===== src/rtl/line_sched_pkg.sv =====
// Shared types and helpers for the line-draw scheduler: FSM states, coordinate width,
// and the unsigned absolute difference used for line-length computation.
package line_sched_pkg;

  localparam int unsigned CW   = 11;
  localparam int unsigned NREQ = 2;

  typedef enum logic [1:0] {
    IDLE = 2'd0,
    LOAD = 2'd1,
    DRAW = 2'd2,
    DONE = 2'd3
  } state_e;

  function automatic logic [CW-1:0] abs_diff(input logic [CW-1:0] a, input logic [CW-1:0] b);
    return (a >= b) ? CW'(a - b) : CW'(b - a);
  endfunction

endpackage


===== src/rtl/rr_arbiter2.sv =====
// Two-way round-robin arbiter: a lone request wins outright, a tie goes to the
// requester that was not granted last.
module rr_arbiter2 (
  input  logic [1:0] req_i,
  input  logic       last_grant_i,
  output logic [1:0] grant_o
);

  always_comb begin
    grant_o = 2'b00;
    case (req_i)
      2'b01:   grant_o = 2'b01;
      2'b10:   grant_o = 2'b10;
      2'b11:   grant_o = last_grant_i ? 2'b01 : 2'b10;
      default: grant_o = 2'b00;
    endcase
  end

endmodule


===== src/rtl/line_draw_scheduler.sv =====
// Front end for the Bresenham line drawer: arbitrates two command ports, resets the
// drawer per line, streams exactly len+1 pixels and pulses done to the owner.
module line_draw_scheduler #(
  parameter int unsigned CW   = line_sched_pkg::CW,
  parameter int unsigned NREQ = line_sched_pkg::NREQ
) (
  input  logic               clk,
  input  logic               reset,
  input  logic [NREQ-1:0]    req_valid,
  output logic [NREQ-1:0]    req_ready,
  input  logic [NREQ*CW-1:0] req_x0,
  input  logic [NREQ*CW-1:0] req_y0,
  input  logic [NREQ*CW-1:0] req_x1,
  input  logic [NREQ*CW-1:0] req_y1,
  input  logic [NREQ-1:0]    req_color,
  output logic [NREQ-1:0]    done,
  output logic               busy,
  output logic               ld_reset,
  output logic [CW-1:0]      ld_x0,
  output logic [CW-1:0]      ld_y0,
  output logic [CW-1:0]      ld_x1,
  output logic [CW-1:0]      ld_y1,
  input  logic [CW-1:0]      ld_x,
  input  logic [CW-1:0]      ld_y,
  output logic               pix_valid,
  output logic [CW-1:0]      pix_x,
  output logic [CW-1:0]      pix_y,
  output logic               pix_color
);

  import line_sched_pkg::*;

  state_e        state_q, state_d;
  logic          last_grant_q, last_grant_d;
  logic          gnt_q, gnt_d;
  logic          color_q, color_d;
  logic [CW-1:0] x0_q, x0_d, y0_q, y0_d, x1_q, x1_d, y1_q, y1_d;
  logic [CW-1:0] len_q, len_d, cnt_q, cnt_d;

  logic [1:0]    grant_c;
  logic          gidx_c, accept_c, sel_color_c;
  logic [CW-1:0] sel_x0_c, sel_y0_c, sel_x1_c, sel_y1_c, dx_c, dy_c;

  rr_arbiter2 u_arb (
    .req_i        (req_valid),
    .last_grant_i (last_grant_q),
    .grant_o      (grant_c)
  );

  // Ready is offered only in IDLE and never while reset is held.
  assign req_ready   = (state_q == IDLE && reset) ? grant_c : '0;
  assign accept_c    = |(req_valid & req_ready);
  assign gidx_c      = grant_c[1];
  assign sel_x0_c    = gidx_c ? req_x0[CW +: CW] : req_x0[0 +: CW];
  assign sel_y0_c    = gidx_c ? req_y0[CW +: CW] : req_y0[0 +: CW];
  assign sel_x1_c    = gidx_c ? req_x1[CW +: CW] : req_x1[0 +: CW];
  assign sel_y1_c    = gidx_c ? req_y1[CW +: CW] : req_y1[0 +: CW];
  assign sel_color_c = gidx_c ? req_color[1] : req_color[0];
  assign dx_c        = abs_diff(sel_x0_c, sel_x1_c);
  assign dy_c        = abs_diff(sel_y0_c, sel_y1_c);

  always_ff @(posedge clk or negedge reset) begin
    if (!reset) begin
      state_q      <= IDLE;
      last_grant_q <= 1'b1;
      gnt_q        <= 1'b0;
      color_q      <= 1'b0;
      x0_q         <= '0;
      y0_q         <= '0;
      x1_q         <= '0;
      y1_q         <= '0;
      len_q        <= '0;
      cnt_q        <= '0;
    end else begin
      state_q      <= state_d;
      last_grant_q <= last_grant_d;
      gnt_q        <= gnt_d;
      color_q      <= color_d;
      x0_q         <= x0_d;
      y0_q         <= y0_d;
      x1_q         <= x1_d;
      y1_q         <= y1_d;
      len_q        <= len_d;
      cnt_q        <= cnt_d;
    end
  end

  always_comb begin
    state_d      = state_q;
    last_grant_d = last_grant_q;
    gnt_d        = gnt_q;
    color_d      = color_q;
    x0_d         = x0_q;
    y0_d         = y0_q;
    x1_d         = x1_q;
    y1_d         = y1_q;
    len_d        = len_q;
    cnt_d        = cnt_q;
    busy         = (state_q != IDLE);
    ld_reset     = 1'b0;
    pix_valid    = 1'b0;
    done         = '0;

    case (state_q)
      IDLE: begin
        if (accept_c) begin
          gnt_d        = gidx_c;
          last_grant_d = gidx_c;
          color_d      = sel_color_c;
          x0_d         = sel_x0_c;
          y0_d         = sel_y0_c;
          x1_d         = sel_x1_c;
          y1_d         = sel_y1_c;
          len_d        = (dx_c > dy_c) ? dx_c : dy_c;
          state_d      = LOAD;
        end
      end
      LOAD: begin
        ld_reset = 1'b1;
        cnt_d    = '0;
        state_d  = DRAW;
      end
      DRAW: begin
        // The count stops at len, so it cannot wrap even for a 2047-pixel span.
        pix_valid = 1'b1;
        if (cnt_q == len_q) begin
          state_d = DONE;
        end else begin
          cnt_d = cnt_q + CW'(1);
        end
      end
      DONE: begin
        done    = NREQ'(1) << gnt_q;
        state_d = IDLE;
      end
      default: state_d = IDLE;
    endcase
  end

  assign ld_x0     = x0_q;
  assign ld_y0     = y0_q;
  assign ld_x1     = x1_q;
  assign ld_y1     = y1_q;
  assign pix_x     = ld_x;
  assign pix_y     = ld_y;
  assign pix_color = color_q;

endmodule


===== config.mk =====
export PLATFORM = asap7
export DESIGN_NAME = line_draw_scheduler
export DESIGN_NICKNAME = d
export VERILOG_FILES = /design/src/rtl/line_sched_pkg.sv /design/src/rtl/rr_arbiter2.sv /design/src/rtl/line_draw_scheduler.sv
export SDC_FILE = /design/constraint.sdc
export NUM_CORES = 1
export LEC_CHECK = 0
export BUFFER_PORTS_ARGS = -buffer_cell BUFx2_ASAP7_75t_R
export CORE_UTILIZATION = 45
export CORNER = BC
export DETAILED_ROUTE_END_ITERATION = 6
export PLACE_DENSITY = 0.72
export SETUP_SLACK_MARGIN = 15.0
export SKIP_CTS_REPAIR_TIMING = 1
export SLEW_MARGIN = 15
export SYNTH_ARGS = -nofsm -noshare
export SYNTH_HDL_FRONTEND = slang
export SYNTH_SLANG_ARGS = --single-unit

===== constraint.sdc =====
# times in ps, capacitances in fF
create_clock -name clk -period 420 [get_ports clk]
set_input_delay 0 -clock clk [delete_from_list [all_inputs] [get_ports clk]]
set_output_delay 0 -clock clk [all_outputs]
set_load 0.5 [all_outputs]

==> results of run 1 <==
sequential cells by signal, indices dropped and copies added (netlist names):
register      flops
ld_x1            11
gnt_q             1
ld_x0            11
last_grant_q      1
len_q            11
ld_y0            11
ld_y1            11
pix_color         1
state_q           2
cnt_q            11
how the worst max path moves through the flow:
stage,start,end,slack (ps),depth (start not counted)
floorplan,last_grant_q,len_q[8],-35,17
global placement,last_grant_q,len_q[7],-31,16
detailed placement,last_grant_q,len_q[7],-37,16
CTS,last_grant_q,len_q[7],-41,16
global route,last_grant_q,len_q[4],-45,19
finish,last_grant_q,len_q[0],-36,18
logic make-up (layout without fill, tap and decap cells):
family	after synthesis	in the layout	synth area share, %
AOI/OAI and AO/OA	326	328	34.4
and+or+nand+nor	302	304	25.2
buffers and inverters	164	524	8.59
DFF	71	71	23.5
xor gates and xnor gates	47	47	6.58
adders and majority gates	15	15	1.72
other	1	71	0.0382
critical path, cell delays in order (launching register included):
cell,delay (ps)
DFFASRHQNx1,50
BUFx6f,20
BUFx12f,16
OA211x2,27
AOI21x1,18
XNOR2x2,26
AND5x1,31
AND2x2,19
AO21x2,25
BUFx6f,17
OR3x1,11
AND4x2,31
XNOR2x2,30
NOR3x1,10
AND5x2,37
BUFx3,17
OR3x2,16
AO21x1,15
OA211x2,18
placed cells by master (no fill, tap or decap), types with 22 or more instances in the layout:
cell type	netlist	final
OA211x2	62	62
AOI21x1	40	40
AND3x1	23	22
AO21x1	91	86
INVx1	93	93
NAND2x1	56	55
XNOR2x2	30	30
DFFASRHQNx1	71	71
TIEHIx1	1	71
OR3x1	73	72
BUFx2	56	210
AND2x2	56	56
OA21x2	47	47
BUFx3	7	182
layout make-up:
class                      count  area, sq um
tie                           71         3.11
tap                          116         3.38
sequential                    71         26.9
fill                        1283         96.7
inverter                      94         4.16
clock inverter                 5        0.481
timing repair buffer         414         34.7
clock buffer                  11         1.22
multi-input combinational    694         78.8
power by group through the flow:
stage | clock network (mW) | registers, mW | logic [mW]
3_3_place_gp | 0 | 0.475 | 1.98
5_1_grt | 0.200 | 0.474 | 2.19
6_report | 0.191 | 0.468 | 2.11
4_1_cts | 0.193 | 0.469 | 2.00
2_1_floorplan | 0 | 0.463 | 1.49
3_5_place_dp | 0 | 0.477 | 1.99
through the flow:
step	power [mW]	setup WS (ps)	util (%)
finish	2.77	-36.0	61.2
global route	2.86	-44.9	61.2
CTS	2.66	-40.6	58.2
detailed placement	2.47	-36.7	57.6
global placement	2.45	-31.3	57.6
floorplan	1.95	-35.5	-
layer usage:
metal	vias to the layer above	global-route usage (%)	routed length, um
M3	802	22.1	1510
M5	8	1.93	71
M1	4097	-	-
M4	108	3.94	415
M6	0	0.0770	0
M7	-	0	0
M2	5848	28.0	1200
==> results.toml, run 1 <==
[run_status]
outcome = "finished with violations"
violations = "negative setup slack"

[timing]
tightest_slew_ps = 172
setup_slack_ps = -36.0
rsz0062_at_grt = "true"
fin_setup_tns_ps = -346
fmax_mhz = 2190
setup_viol = 10
hold_ws_ps = 0.0103
slew_violations = 0
hold_violations = 0
fin_crit_ps = 456
min_period_over_period_pct = 109
max_slew_margin_pct = 46.3
skew_ps = 3.48

[placement]
gp_congestion = 0.589
portBuffers = 145
dp_cells = 1376
dp_hpwl_mm = 2.47
dpl_cell_area_sq_um = 144

[critical_path]
critPathMaxFanout = 22
critPathCaptureType = "register"
timing.rr.start = "last_grant_q"
r2r_cells = 18
cp.arrival_ps = 492
crit_type = "reg2reg"
required_ps = 456
critPathLaunchType = "register"
setup.reg_to_reg.worst_slack_ps = -36
r2r_end = "len_q[0]"

[cts]
clk_latency_ps = 49
cts-root-buf = "BUFx4"
cts_tree = "done"
cts.clk_slew.worst_paths_ps = 20
htree_levels = 3
cts_sinks = 71
clock_path_buffers = 2
cts_buffers = 9

[yosys]
async_flop_share_pct = 100
synth_top_area_share_pct = 23.5
syn_area_sq_um = 115
yosysSeqAreaShare_pct = 23.5
synthMostInstantiatedCell = "INVx1"
synth_cells = 926
synthFlopType = "DFFASRHQNx1"
yosys.area.top_type = "DFFASRHQNx1"
synth.area.top_cells = "DFFASRHQNx1, AO21x1, OA211x2"
synth_cell_types = 46
ys_ff_latch = 71
yosysWarnings = 1
avgSynthCellArea_sq_um = 0.124
synthTopCellsByCount = "INVx1, AO21x1, OR3x1, DFFASRHQNx1, OA211x2"

[pwr]
swShare_pct = 40.8
powerDensity_nw_per_um2 = 18100
switchingPower_mw = 1.13
clock_power_share_pct = 6.9
p_int_mw = 1.64
power_leakage_nw = 92.7
seqPwrFrac_pct = 16.9
vdd_ir_drop_max_mv = 6.88
combPwrFrac_pct = 76.2

[detailed_routing]
drtIter0Drc = 276
wl_mm = 3.20
viasPerCell = 7.36
dr.pass1.iters = 4
routedWlPerCell_um = 2.17
ant_nets = 0
vias = 10900
drc_errors = 0

[floorplan]
initial_core_util_pct = 45.9
dieArea_sq_um = 323
die_y_um = 18.0
pin_count = 190
placementRows = 58
die_width_um = 18.0
core_area_sq_um = 249

[layout]
drive_above_1_share_pct = 54.5
final_nets = 1471
area_growth_pct = 33.2
fin_area_sq_um = 153
antennaDiodeCount = 0
stdcell_count = 1476

[min_path]
hold_path.class = "in2out"
holdPathStages = 0
hold_path_end = "pix_x[10]"
hp-start = "ld_x[10]"

[global_routing]
grt_pass1_wl_mm = 4.80
grt_max_degree = 61
grt.total_usage_pct = 11.5
grt_pass1_vias = 9417
grt_overflow = 0

[job]
max_cap_viol_count = 0
(Power assumes the default switching activity.)
==> inputs of run 2 (changes only) <==
REMOVE_ABC_BUFFERS = 1   (was unset)
==> run 2 against run 1 <==
Effect of this change: the run still ends with negative setup slack unresolved; via count is 0.91% higher; global-route usage decreased by 0.55 points; final cell count grew 0.68%.
==> results.toml, run 2 (same netlist as run 1, synthesis figures left out) <==
[cts]
cts_sinks = 71
htree_levels = 3
clock_path_buffers = 2
cts.clk_slew.worst_paths_ps = 19
clk_latency_ps = 50
cts_tree = "done"
cts_buffers = 9
cts-root-buf = "BUFx4"

[detailed_routing]
wl_mm = 3.10
drtIter0Drc = 218
ant_nets = 0
dr.pass1.iters = 4
drc_errors = 0
routedWlPerCell_um = 2.09
viasPerCell = 7.38
vias = 11000

[timing]
skew_ps = 3.54
setup_slack_ps = -41.8
slew_violations = 0
fmax_mhz = 2170
fin_setup_tns_ps = -398
rsz0062_at_grt = "true"
tightest_slew_ps = 114
setup_viol = 10
hold_violations = 0
fin_crit_ps = 462
max_slew_margin_pct = 64.3
min_period_over_period_pct = 110

[global_routing]
grt_max_degree = 43
grt_use_m3_pct = 20.9
grt_util_m2_pct = 26.0
grt_overflow = 0
grt_pass1_wl_mm = 4.61
grt.total_usage_pct = 10.9
grt_pass1_vias = 9614
grt_util_m4_pct = 2.87
grt-busiest-layer = "M2"

[pwr]
vdd_ir_drop_max_mv = 6.63
clock_power_share_pct = 7.1
powerDensity_nw_per_um2 = 18100
power_leakage_nw = 93.5
finalPower_mw = 2.78
swShare_pct = 40.4
seqPwrFrac_pct = 16.8
p_int_mw = 1.66
combPwrFrac_pct = 76.1
switchingPower_mw = 1.12

[floorplan]
core_area_sq_um = 249
initial_core_util_pct = 45.9
die_y_um = 18.0
placementRows = 58
die_width_um = 18.0
dieArea_sq_um = 323
pin_count = 190

[layout]
seqCellArea_sq_um = 26.9
antennaDiodeCount = 0
nFillCells = 1362
area_growth_pct = 34.2
fin_util_pct = 61.7
final_common_cell = "BUFx2"
multi_input_area_sq_um = 79.0
final_cell_mix = "BUFx2, BUFx3, INVx1"
fin_area_sq_um = 154
final_nets = 1481
drive_above_1_share_pct = 54.5

[min_path]
hold_path.class = "in2out"
holdPathStages = 0

[placement]
dp_hpwl_mm = 2.39
gp_congestion = 0.593
dpl_cell_area_sq_um = 144
portBuffers = 145

[critical_path]
cp.arrival_ps = 498
critPathLaunchType = "register"
required_ps = 456
critPathMaxFanout = 8
critPathCaptureType = "register"
r2r_cells = 19
crit_type = "reg2reg"

[job]
max_cap_viol_count = 0

[run_status]
outcome = "finished with violations"
violations = "negative setup slack"
==> run 2: path summary, 6_finish.rpt <==
path,start,to,slack (ps)
worst min register to register,len_q[10],len_q[10],41
worst min-delay path,ld_x[0],pix_x[0],0.03
min in group asynchronous,reset,ld_y1[4],6
worst max register to register,last_grant_q,len_q[0],-42
max in group asynchronous,reset,ld_y0[5],326
worst max-delay path,last_grant_q,len_q[0],-42
==> run 2: worst max-delay path, stage by stage, from the launching register on <==
cell	delay (ps)
DFFASRHQNx1	52
BUFx6f	21
OA21x2	28
BUFx6f	19
OR3x1	21
AND2x2	19
AO32x1	26
OR3x2	30
OA21x2	19
BUFx6f	14
BUFx3	14
OR4x1	26
AND5x2	24
AND2x4	16
NOR2x1	9
AND5x2	37
BUFx3	17
OR3x2	16
AO21x1	15
OA211x2	18
==> run 2: final cells by class <==
type                    instances  area share [%]
flip-flops and latches         71            17.5
clock buffers                  12           0.976
inverters                      94            2.70
clock inverters                 4           0.208
well taps                     116            2.20
multi-input cells             694            51.3
repair buffers                424            23.1
tie cells                      71            2.02
==> run 2: power by group through the flow <==
stage	logic, mW	registers [mW]	clock network, mW
after floorplan	1.40	0.483	0
after global placement	1.98	0.475	0
after detailed placement	1.99	0.477	0
after CTS	1.99	0.469	0.197
after global routing	2.19	0.475	0.207
final	2.12	0.468	0.197
==> run 2: metal layers <==
layer	vias up	wire length, um
M3	757	1450
M1	4116	-
M4	136	347
M6	5	28
M5	37	129
M2	5911	1150
M7	-	2
==> run 2: per-stage QoR <==
| step | hold WS [ps] | instances | setup WS [ps] |
|---|---|---|---|
| global placement | 0.0469 | 1385 | -35.4 |
| CTS | -26.7 | 1401 | -45.8 |
| finish | 0.0282 | 1486 | -41.8 |
| detailed placement | 0.0469 | 1385 | -41.3 |
| global route | -0.196 | 1486 | -50.2 |
| floorplan | -25.8 | 926 | -276 |
==> inputs of run 3 (changes only) <==
CTS_CLUSTER_DIAMETER = 15   (was unset)
TNS_END_PERCENT = 5   (was unset)
==> run 3 against run 2 <==
Effect of this change: the flow still finishes with violations (negative setup slack); register-to-register slack about the same; non-clock buffer count unchanged; largest cell class unchanged; critical endpoint is now len_q[8]; count of clock-buffer cells in the layout unchanged; setup slack improved by 0.34 ps.
==> results.toml, run 3 (same netlist as run 1, synthesis figures left out) <==
[pwr]
powerDensity_nw_per_um2 = 18100
power_leakage_nw = 93.5
finalPower_mw = 2.78
vdd_ir_drop_max_mv = 6.63

[cts]
cts_sinks = 71
cts_tree = "done"
cts-root-buf = "BUFx4"
htree_levels = 3
cts.clk_slew.worst_paths_ps = 19
clock_path_buffers = 2
cts_buffers = 9
clk_latency_ps = 49

[timing]
tightest_slew_ps = 113
setup_viol = 10
max_slew_margin_pct = 64.8
hold_violations = 0
fmax_mhz = 2170
fin_crit_ps = 461
setup_slack_ps = -41.4
rsz0062_at_grt = "true"
slew_violations = 0
skew_ps = 3.51
min_period_over_period_pct = 110
hold_ws_ps = 0.0282

[layout]
antennaDiodeCount = 0
final_common_cell = "BUFx2"
final_cell_mix = "BUFx2, BUFx3, INVx1"
nFillCells = 1362
final_nets = 1481
stdcell_count = 1486
drive_above_1_share_pct = 54.5
fin_util_pct = 61.7
area_growth_pct = 34.2

[global_routing]
grt_max_degree = 43
grt_pass1_wl_mm = 4.61
grt.total_usage_pct = 10.9
grt_util_m4_pct = 2.87
grt_overflow = 0
grt_use_m3_pct = 20.9
grt-busiest-layer = "M2"
grt_pass1_vias = 9614
grt_util_m2_pct = 26.0

[critical_path]
cp_slowest_cell = "DFFASRHQNx1"
r2r_cells = 16
critPathMaxFanout = 8
cp.arrival_ps = 497
cpMostUsedCell = "OA21x2"
crit_buf_inv = 2
required_ps = 455
crit_type = "reg2reg"
cp_cell_sequence = "BUFx6f > OA21x2 > BUFx6f > OR3x1 > AND2x2 > AO32x1 > OR3x2 > OA21x2 > OA211x2 > OR3x1 > OA211x2 > OR4x1 > OR4x2 > NOR2x2 > OA33x2 > OA21x2"
cp_top_family = "simple AND/OR/NAND/NOR gates"
worst-path-stages = 16
critPathCaptureType = "register"
critPathLaunchType = "register"
critical_path.max_stage_delay_ps = 52

[floorplan]
dieArea_sq_um = 323
pin_count = 190
placementRows = 58
die_y_um = 18.0
initial_core_util_pct = 45.9
die_width_um = 18.0
core_area_sq_um = 249

[detailed_routing]
wl_mm = 3.09
ant_nets = 0
drc_errors = 0
m3_length_mm = 1.44
drtIter0Drc = 228
routedWlPerCell_um = 2.08
wl_m2_mm = 1.14
vias = 10900
wl_m4_um = 350
viasPerCell = 7.36
dr.pass1.iters = 4

[placement]
portBuffers = 145
gp_congestion = 0.593
pre_cts_slack_ps = -41.3
dp_cells = 1385
dp_hpwl_mm = 2.39

[min_path]
holdPathStages = 0
hold_path.class = "in2out"

[run_status]
violations = "negative setup slack"
outcome = "finished with violations"

[job]
max_cap_viol_count = 0
[run 3: cell counts in the layout (fill, tap and decap cells not counted)]
Identical to the previous run, type by type.
[run 3: metal layers]
metal  share of wire [%]  up-vias
M1                     -     4116
M6                  0.91        5
M3                    46      753
M7                 0.065        -
M4                    11      136
M2                    37     5893
M5                   4.1       35
[run 3: metrics by stage]
stage / TNS [ps] / area, sq um
floorplan: -2854 / 112
global placement: -318 / 144
detailed placement: -371 / 144
CTS: -424 / 146
global route: -484 / 154
finish: -398 / 154
[run 3: report_power, final]
| part | total (mW) | internal [mW] | switching (mW) |
|---|---|---|---|
| Clock | 0.197 | 0.0940 | 0.103 |
| Sequential | 0.468 | 0.408 | 0.0598 |
| Combinational | 2.12 | 1.16 | 0.960 |
| Total | 2.78 | 1.66 | 1.12 |
[run 3: path summary, 6_finish.rpt]
| check | slack, ps | end | startpoint |
|---|---|---|---|
| worst max-delay path | -41 | len_q[8] | last_grant_q |
| worst min-delay path | 0.03 | pix_x[0] | ld_x[0] |
| worst max register to register | -41 | len_q[8] | last_grant_q |
| worst min register to register | 41 | len_q[10] | len_q[10] |
| max in group asynchronous | 327 | ld_y0[5] | reset |
| min in group asynchronous | 6 | ld_y1[4] | reset |
[run 3: cell type report]
cell class | count | area, sq um | share of cell area [%]
Inverter | 94 | 4.16 | 2.70
Tap cell | 116 | 3.38 | 2.20
Multi-Input combinational cell | 694 | 79.0 | 51.3
Tie cell | 71 | 3.11 | 2.02
Sequential cell | 71 | 26.9 | 17.5
Clock inverter | 4 | 0.321 | 0.208
Clock buffer | 12 | 1.50 | 0.976
Timing Repair Buffer | 424 | 35.5 | 23.1
[run 3: worst register-to-register path, stage by stage, from the launching register on]
cell and delay, ps:
DFFASRHQNx1 52, BUFx6f 21, OA21x2 28, BUFx6f 19
OR3x1 23, AND2x2 19, AO32x1 27, OR3x2 30
OA21x2 20, OA211x2 33, OR3x1 24, OA211x2 30
OR4x1 27, OR4x2 39, NOR2x2 17, OA33x2 22
OA21x2 16
